==> config.mk <==
export PLATFORM = asap7
export DESIGN_NAME = tick_bcd_counter
export DESIGN_NICKNAME = d
export VERILOG_FILES = /design/src/rtl/tick_bcd_counter.sv
export SDC_FILE = /design/constraint.sdc
export NUM_CORES = 1
export LEC_CHECK = 0
export BUFFER_PORTS_ARGS = -buffer_cell BUFx4_ASAP7_75t_R
export CORE_MARGIN = 0.5
export CORE_UTILIZATION = 56
export CORNER = TC
export CTS_CLUSTER_DIAMETER = 40
export DETAILED_ROUTE_END_ITERATION = 10
export PLACE_DENSITY = 0.85
export REMOVE_ABC_BUFFERS = 1
export SLEW_MARGIN = 15
export SYNTH_ARGS = -nofsm -noshare
export SYNTH_HDL_FRONTEND = slang
export SYNTH_SLANG_ARGS = --single-unit
==> constraint.sdc <==
# times in ps, capacitances in fF
create_clock -name clk -period 360 [get_ports clk]
set_input_delay 0 -clock clk [delete_from_list [all_inputs] [get_ports clk]]
set_output_delay 0 -clock clk [all_outputs]
set_load 1 [all_outputs]
==> src/rtl/tick_bcd_counter.sv <==
// tick_bcd_counter: packed-BCD stopwatch counting rising edges of tick_in under start/stop/clear control.
// All-9s either wraps to zero with a one-cycle wrap pulse, or saturates and drops to HOLD.
module tick_bcd_counter #(
  parameter int DIGITS   = 4,
  parameter bit SATURATE = 1'b0
) (
  input  logic                clk,
  input  logic                rst,
  input  logic                tick_in,
  input  logic                start,
  input  logic                stop,
  input  logic                clear,
  output logic [4*DIGITS-1:0] count,
  output logic                running,
  output logic                wrap,
  output logic                at_max
);
  localparam int W = 4*DIGITS;
  localparam logic [W-1:0] MAX = {DIGITS{4'h9}};
  typedef enum logic [1:0] {IDLE, RUN, HOLD} state_t;
  state_t state;
  logic tick_d, rise, carry;
  logic [W-1:0] inc;
  assign rise = tick_in & ~tick_d;
  // digit-wise ripple: a 9 rolls to 0 and passes the carry upward
  always_comb begin
    inc = count;
    carry = 1'b1;
    for (int i = 0; i < DIGITS; i++) begin
      inc[4*i+:4] = carry ? (count[4*i+:4] == 4'd9 ? 4'd0 : count[4*i+:4] + 4'd1) : count[4*i+:4];
      carry = carry & (count[4*i+:4] == 4'd9);
    end
  end
  always_ff @(posedge clk or negedge rst) begin
    if (!rst) begin
      state   <= IDLE;
      count   <= '0;
      running <= 1'b0;
      wrap    <= 1'b0;
      at_max  <= 1'b0;
      tick_d  <= 1'b1;
    end else begin
      tick_d <= tick_in;
      wrap   <= 1'b0;
      if (clear) begin
        state   <= IDLE;
        count   <= '0;
        running <= 1'b0;
        at_max  <= 1'b0;
      end else if (stop) begin
        if (state == RUN) begin
          state   <= HOLD;
          running <= 1'b0;
        end
      end else if (start && state != RUN) begin
        state   <= RUN;
        running <= 1'b1;
      end else if (state == RUN && rise) begin
        if (SATURATE && count == MAX) begin
          state   <= HOLD;
          running <= 1'b0;
        end else begin
          count  <= inc;
          wrap   <= count == MAX;
          at_max <= inc == MAX;
        end
      end
    end
  end
endmodule
==> metrics.txt, run 1 <==
Die Span Y=6.96 µm; Worst VDD drop=0.00283 V; post-route ant nets=0; # diodes=0; Initial DRT Pass Iterations=3; Max Slew Vio Count=0; CP Max Fanout=6; Post-CTS Resized=0; Synth top area share=40.0%; FMAX=3030 MHz; Synth Register Bits=21; async set-reset flop share out of synthesis=100%; clk root buf=BUFx2; Starting DRT DRC Count=19; largest cells by area after synthesis=DFFASRHQNx1 40%, OA21x2 5.1%, OR4x1 5.1%; final wirelength=404 µm; critical path launch point type=register; Avg Cell Area, Syn=0.132 µm²; sequential cell area fraction in the yosys report=40.0%; worst clock skew=4.47 ps; Slew headroom=67.9%; most common cell in the netlist=DFFASRHQNx1; Synth area leader=DFFASRHQNx1; period utilization=91.7%; PortBufs=24; num ports=25; number of placement rows=21; pwr/cell area=3640 nW/µm²; Initial Utilization=59.6%; setup violators final=0; cell family with most CP delay=simple AND/OR/NAND/NOR gates; number of H-tree branching levels=1; CTS tree=done; CP Capture Type=register; WP data required=392 ps; Worst path slowest cell=DFFASRHQNx1; WL M3=211 µm; Final Wtd Congestion=0.489; Area growth syn-to-layout=27.7%; number of global-route vias before repair=1604; Unique masters post-synth=31; crit path cell chain=INVx4 -> OR5x1 -> BUFx3 -> OR3x1 -> OR5x1 -> OR5x1 -> INVx1; Worst EP arrival=362 ps; clock slew at reported path FFs=36 ps; Tmin final=330 ps; total gr overflow=0; CP bufs+invs=3; first-pass GRT wire length=684 µm; DR vias=1648; GRT Resource Usage Total=10.8%; DR vias/cell=6.65; area occupied by multi-input gates=10.4 µm²; Tightest Pin Transition=103 ps; setup TNS=0 ps; dpl hpwl=299 µm; largest net degree at the start of global routing=22; CP max stage delay=90 ps; Post-Syn Area=19.9 µm²; M2 Routed Length=140 µm; top post-synthesis cells by count=21 x DFFASRHQNx1, 20 x INVx1, 11 x AO21x1; CTS max path bufs=2; insertion delay to the later sink of the worst-skew pair=47 ps; kind of critical path=register to register; Syn Inst Count=151; status=finished, final reports clean; Max Cap Viol=0; DRC Markers=0; unrepaired setup endpoints after global routing=false; # placed instances=234; Core Area=33.4 µm²; Sinks on Clock Net=21; fin nets=213; Num CTS Buffers=3; Finished Layout Cells=248; Pleak=21.7 nW; register area=7.96 µm²; Top FF cell, synth=DFFASRHQNx1; Synth warnings=1; WL/cell=1.63 µm; CP most frequent cell=OR5x1; HP Class=input pin to register; count of final hold-check violations=0; Die X=6.96 µm; fillcell total=163; die area=48.5 µm²; M4 wire len=40 µm; share of cells above drive strength 1=33.5%
==> cells in the final DEF (no fill, tap or decap), types with 2 or more instances in the layout <==
master,netlist,layout
AO32x1,2,2
TIEHIx1,1,21
AO21x1,11,11
OR5x1,7,7
AO22x1,2,2
OA211x2,2,2
AND3x1,3,3
NAND2x1,10,10
AND5x1,2,2
AND2x2,6,6
XNOR2x2,3,3
OAI22x1,3,3
BUFx2,5,13
INVx1,20,20
BUFx3,1,3
DFFASRHQNx1,21,21
OR4x1,10,10
AND4x1,2,2
OR3x1,8,8
OA21x2,10,10
BUFx4,0,24
NOR2x1,10,10
AOI21x1,3,3
==> report_power, final <==
group | switching [mW] | total, mW | internal (mW) | leakage [nW]
Combinational | 0.00696 | 0.0120 | 0.00503 | 18.2
Clock | 0.0211 | 0.0414 | 0.0202 | 0.512
Sequential | 0.000478 | 0.0391 | 0.0386 | 3.00
Total | 0.0286 | 0.0925 | 0.0639 | 21.7
==> area by class of cell <==
class | count | area share [%]
sequential | 21 | 31.3
tie | 21 | 3.61
inverter | 23 | 4.30
multi-input combinational | 100 | 40.7
clock buffer | 4 | 1.66
timing repair buffer | 37 | 13.5
tap | 42 | 4.82
==> state kept, by name, summed over array words and instances (netlist names) <==
name	flops
count	16
state	2
at_max	1
tick_d	1
wrap	1
==> final timing paths <==
path                                 startpoint                    to  slack (ps)  cells after the start
hold / removal                             stop  state[0]$_DFFE_PN0P_           2                      4
min in group asynchronous                   rst  count[7]$_DFFE_PN0P_           8                      4
max in group asynchronous                   rst      tick_d$_DFF_PN1_         292                      4
setup reg to reg           count[2]$_DFFE_PN0P_        wrap$_DFF_PN0_          30                      7
setup / recovery           count[2]$_DFFE_PN0P_        wrap$_DFF_PN0_          30                      7
hold reg to reg              at_max$_DFFE_PN0P_    at_max$_DFFE_PN0P_          56                      1
==> cells by family after synthesis <==
| family | share of synthesized area (%) |
|---|---|
| AOI/OAI and AO/OA | 19.8 |
| and+or+nand+nor | 28.1 |
| other | 0.220 |
| xor gates and xnor gates | 4.10 |
| DFF | 40.0 |
| buffers and inverters | 7.77 |
==> routing by layer <==
metal / part of all wire (%) / vias up / GRT usage, %
M7: 0 / - / 0
M6: 0 / 0 / 0
M5: 3.0 / 0 / 3.51
M4: 9.9 / 16 / 2.15
M3: 52 / 121 / 23.1
M2: 35 / 888 / 24.5
M1: - / 623 / -
==> worst register-to-register path, stage by stage, from the launching register on <==
cell and delay, ps:
DFFASRHQNx1 90, INVx4 15, OR5x1 53, BUFx3 29
OR3x1 30, OR5x1 44, OR5x1 45, INVx1 10
==> through the flow <==
stage / hold slack (ps) / worst slack (ps) / power, mW / instance area [µm²] / utilization [%]
2_1_floorplan: -26.7 / 26.8 / 0.0463 / 20.3 / -
3_3_place_gp: 11.0 / 40.1 / 0.0506 / 24.3 / 72.7
3_5_place_dp: 11.2 / 34.5 / 0.0507 / 24.3 / 72.7
4_1_cts: 0.859 / 32.3 / 0.0928 / 25.4 / 76.1
5_1_grt: 0.899 / 25.2 / 0.0954 / 25.4 / 76.1
6_report: 1.89 / 29.8 / 0.0925 / 25.4 / 76.1
==> timing repair <==
item | CTS | global route
hold buffers | 10 | 0
setup buffers | 0 | 0
hold endpoints to repair | 27 | 0
(Power assumes the default switching activity.)
==> inputs of run 2 (changes only) <==
Settings changed: BUFFER_PORTS_ARGS -buffer_cell BUFx4_ASAP7_75t_R to -buffer_cell BUFx2_ASAP7_75t_R.
==> metrics.txt, run 2 (synthesis gave the netlist of run 1 again) <==
status=finished, final reports clean; DRC Markers=0; most flop-heavy register=count; post-route ant nets=0; final worst setup slack=27.6 ps; Worst path slowest cell=DFFASRHQNx1; worst clock skew=4.95 ps; Final Util=74.7%; Largest register FFs=16; GRT Resource Usage Total=11.4%; clk root buf=BUFx2; Post-CTS Resized=0; Initial Utilization=59.6%; Starting DRT DRC Count=39; HP Class=input pin to asynchronous set/reset pin; Max Cap Viol=0; WL M3=219 µm; Setup WS pre-CTS=32.5 ps; WL/cell=1.69 µm; CP Capture Type=register; commonest non-fill, non-tap cell in the layout=BUFx2; critical path launch point type=register; Die X=6.96 µm; Worst EP arrival=361 ps; Max Slew Vio Count=0; Sinks on Clock Net=21; Slew headroom=68.1%; insertion delay to the later sink of the worst-skew pair=49 ps; CTS tree=done; number of placement rows=21; CP Max Fanout=6; commonest non-fill, non-tap cells in the layout=40 x BUFx2, 21 x DFFASRHQNx1, 21 x TIEHIx1, 20 x INVx1, 11 x AO21x1; total gr overflow=0; Pleak=19.8 nW; fillcell total=172; first-pass GRT wire length=712 µm; fin nets=216; postcts setup bufs=0; unrepaired setup endpoints after global routing=false; Core Area=33.4 µm²; M2 Routed Length=142 µm; CP max stage delay=90 ps; register area=7.96 µm²; number of global-route vias before repair=1612; CTS max path bufs=2; Final Wtd Congestion=0.527; FMAX=3010 MHz; DR vias/cell=6.78; Tmin final=332 ps; number of H-tree branching levels=1; Initial DRT Pass Iterations=2; Num CTS Buffers=3; count of final hold-check violations=0; num ports=25; clock slew at reported path FFs=38 ps; # diodes=0; area occupied by multi-input gates=10.4 µm²; DR vias=1701; final wirelength=424 µm; dpl hpwl=306 µm; Area growth syn-to-layout=25.3%; PortBufs=24; Tightest Pin Transition=102 ps; setup TNS=0 ps; Worst VDD drop=0.00356 V; M4 wire len=51 µm; CP most frequent cell=OR5x1; die area=48.5 µm²; hold slack=2.84 ps; pwr/cell area=3740 nW/µm²; Die Span Y=6.96 µm; largest net degree at the start of global routing=22; period utilization=92.3%; kind of critical path=register to register; biggest regs=count (16), state (2); share of cells above drive strength 1=34.4%; setup violators final=0; WP data required=389 ps; crit path cell chain=INVx4 -> OR5x1 -> OR5x1 -> XNOR2x1 -> OR5x1 -> OAI22x1
## run 2: worst paths after layout
path,from,endpoint,slack [ps],depth (start not counted)
min in group clk,start,state[0]$_DFFE_PN0P_,4,4
min reg2reg,at_max$_DFFE_PN0P_,at_max$_DFFE_PN0P_,57,1
max reg2reg,count[2]$_DFFE_PN0P_,at_max$_DFFE_PN0P_,28,6
max in group asynchronous,rst,tick_d$_DFF_PN1_,303,4
max,count[2]$_DFFE_PN0P_,at_max$_DFFE_PN0P_,28,6
min,rst,count[8]$_DFFE_PN0P_,3,4
## run 2: final cells by class
type                    count  share of cell area [%]
well taps                  42                    4.91
flip-flops and latches     21                    31.9
tie cells                  21                    3.68
repair buffers             40                    11.9
inverters                  23                    4.39
multi-input cells         100                    41.5
clock buffers               4                    1.70
## run 2: timing repair
| item | 4_1_cts | 5_1_grt |
|---|---|---|
| endpoints found under the setup margin | 0 | 0 |
| hold buffers | 13 | 0 |
| hold endpoints to repair | 27 | 0 |
## run 2: per-stage QoR
stage               area (µm²)  power, mW  instances
finish                    24.9     0.0932        251
CTS                       24.9     0.0931        251
global route              24.9     0.0954        251
global placement          23.6     0.0499        234
floorplan                 20.3     0.0463        165
detailed placement        23.6     0.0501        234
## run 2: metal layers
metal / global-route usage (%) / up-vias / part of all wire, %
M2: 25.6 / 900 / 33
M1: - / 629 / -
M7: 0 / - / 0
M4: 2.41 / 19 / 12
M5: 2.79 / 0 / 2.1
M3: 24.8 / 153 / 52
M6: 0 / 0 / 0
## run 2: worst max-delay path: cells and delay by family, from the launching register on
kind / cells / cell delay (ps)
compound gates: 1 / 18
xor+xnor: 1 / 26
simple gates: 3 / 163
buf+inv: 1 / 15
flops: 1 / 90
## run 2: report_power, final
part           internal (mW)  total (mW)  switching, mW  leakage, nW
sequential            0.0386      0.0391       0.000501         3.00
combinational        0.00476      0.0122        0.00740         16.3
clock                 0.0203      0.0420         0.0217        0.512
==> inputs of run 3 (changes only) <==
Settings changed: ABC_AREA from default to 1, CORE_UTILIZATION 56 to 57, PLACE_DENSITY 0.85 to 0.86.
==> metrics.txt, run 3 <==
CP Max Fanout=6; Die Span Y=7.23 µm; post-route ant nets=0; num ports=25; period utilization=87.2%; PortBufs=24; WP data required=392 ps; share of cells above drive strength 1=27.7%; worst clock skew=4.36 ps; HP Class=input pin to asynchronous set/reset pin; Max Cap Viol=0; Slew headroom=69.2%; Tmin final=314 ps; Sw Pwr=0.0294 mW; Post-CTS Resized=0; Post-Syn Area=22.1 µm²; setup violators final=0; fillcell total=196; die area=52.3 µm²; fin nets=238; commonest non-fill, non-tap cell in the layout=BUFx2; Finished Layout Cells=275; Die X=7.23 µm; pwr/cell area=3450 nW/µm²; CP most frequent cell=NAND2x2; largest net degree at the start of global routing=22; Tightest Pin Transition=98.5 ps; # diodes=0; setup TNS=0 ps; top post-synthesis cells by count=26 x INVx1, 26 x NOR2x1, 24 x NAND2x1, 21 x DFFASRHQNx1, 10 x OAI21x1; count of final hold-check violations=0; FMAX=3180 MHz; commonest non-fill, non-tap cells in the layout=39 x BUFx2, 26 x INVx1, 26 x NOR2x1, 24 x NAND2x1; Initial DRT Pass Iterations=4; CTS max path bufs=2; reg2reg end=at_max$_DFFE_PN0P_; Avg Cell Area, Syn=0.128 µm²; r2r startpoint=count[0]$_DFFE_PN0P_; Unique masters post-synth=28; clk root buf=BUFx2; Initial Utilization=60.5%; Core Area=36.6 µm²; Top FF cell, synth=DFFASRHQNx1; cts hold-fix bufs=12; CP max stage delay=104 ps; Max Slew Vio Count=0; Final Wtd Congestion=0.524; unrepaired setup endpoints after global routing=false; dpl hpwl=306 µm; Synth warnings=1; combinational power share=13.7%; status=finished, final reports clean; Pleak=21.1 nW; sw frac=31.5%; Worst EP arrival=346 ps; postcts setup bufs=0; total gr overflow=0; Synth top area share=36.0%; clock slew at reported path FFs=36 ps; Synth Register Bits=21; WL/cell=1.42 µm; first-pass GRT wire length=659 µm; largest cells by area after synthesis=DFFASRHQNx1 36%, NOR2x1 10%, NAND2x1 9.5%; GRT Resource Usage Total=10.1%; clock power share=44.0%; most flop-heavy register=count; Largest register FFs=16; biggest regs=count (16), state (2); DR vias=1677; Num CTS Buffers=3; Sinks on Clock Net=21; Finished Cell Area=27.0 µm²; path depth of the worst reg2reg path=10; Starting DRT DRC Count=21; crit path cell chain=INVx8 -> NAND2x2 -> NOR2x2 -> NAND2x2 -> NOR2x2 -> NAND2x2 -> OAI21x1 -> NOR2x1 -> NAND2x1 -> OAI21x1; DRC Markers=0; CTS tree=done; number of global-route vias before repair=1603; # placed instances=259; number of H-tree branching levels=1; Syn Inst Count=173; CP Capture Type=register; Area after DPL=25.7 µm²; critical path launch point type=register; Worst path slowest cell=DFFASRHQNx1; sequential cell area fraction in the yosys report=36.0%; number of placement rows=22; Worst VDD drop=0.00168 V; Area growth syn-to-layout=22.1%; hold slack=4.40 ps; kind of critical path=register to register; async set-reset flop share out of synthesis=100%; insertion delay to the later sink of the worst-skew pair=48 ps; Synth area leader=DFFASRHQNx1; setup slack, reg-to-reg=46 ps; Reg power frac=42.3%; final wirelength=391 µm; Internal=0.0638 mW; DR vias/cell=6.10
[run 3: cell count changes after synthesis, moves of 8 or more]
cell / change
NOR2x1: +16
OR3x1: -8
OA21x2: -8
NAND2x1: +14
OAI21x1: +9
[run 3: metrics by stage]
step / worst slack [ps] / utilization [%] / total power [mW]
floorplan: 66.1 / - / 0.0474
global placement: 58.3 / 70.3 / 0.0513
detailed placement: 51.0 / 70.3 / 0.0514
CTS: 46.1 / 73.8 / 0.0949
global route: 34.1 / 73.8 / 0.0972
finish: 45.9 / 73.8 / 0.0932
[run 3: layout make-up]
type	count	area (µm²)	area share (%)
tie cells	21	0.919	3.40
repair buffers	37	2.71	10.0
well taps	44	1.28	4.75
flip-flops and latches	21	7.96	29.5
clock buffers	4	0.423	1.57
multi-input cells	117	12.1	45.0
inverters	31	1.56	5.78
[run 3: cell families after synthesis]
kind of cell | count (synthesis) | share of synthesized area (%)
other | 1 | 0.198
buffers and inverters | 34 | 8.90
DFF | 21 | 36.0
xor gates and xnor gates | 3 | 2.18
AOI/OAI and AO/OA | 40 | 21.0
and+or+nand+nor | 74 | 31.8
[run 3: worst max-delay path by stage]
stage / slack, ps / cells after the start / end / start
floorplan: 66 / 10 / at_max$_DFFE_PN0P_ / count[0]$_DFFE_PN0P_
global placement: 58 / 10 / at_max$_DFFE_PN0P_ / count[0]$_DFFE_PN0P_
detailed placement: 51 / 10 / at_max$_DFFE_PN0P_ / count[0]$_DFFE_PN0P_
CTS: 46 / 10 / at_max$_DFFE_PN0P_ / count[0]$_DFFE_PN0P_
global route: 34 / 9 / at_max$_DFFE_PN0P_ / count[0]$_DFFE_PN0P_
finish: 46 / 10 / at_max$_DFFE_PN0P_ / count[0]$_DFFE_PN0P_
[run 3: critical path: cells and delay by family, from the launching register on]
family / cells / cell delay, ps
buffers and inverters: 1 / 16
AND/OR/NAND/NOR: 7 / 147
AO/OA/AOI/OAI: 2 / 29
flip-flops: 1 / 104
[run 3: power by group through the flow]
stage / clock network, mW / logic, mW / registers [mW]
2_1_floorplan: 0 / 0.00662 / 0.0408
3_3_place_gp: 0 / 0.0104 / 0.0408
3_5_place_dp: 0 / 0.0105 / 0.0409
4_1_cts: 0.0428 / 0.0127 / 0.0394
5_1_grt: 0.0443 / 0.0135 / 0.0393
6_report: 0.0410 / 0.0128 / 0.0394
[run 3: per-layer routing]
| metal | vias up | routed length [µm] | track usage (%) |
|---|---|---|---|
| M7 | - | 0 | 0 |
| M6 | 0 | 0 | 0 |
| M5 | 0 | 13 | 3.23 |
| M4 | 19 | 36 | 1.81 |
| M3 | 105 | 208 | 22.1 |
| M2 | 899 | 132 | 22.2 |
| M1 | 654 | - | - |
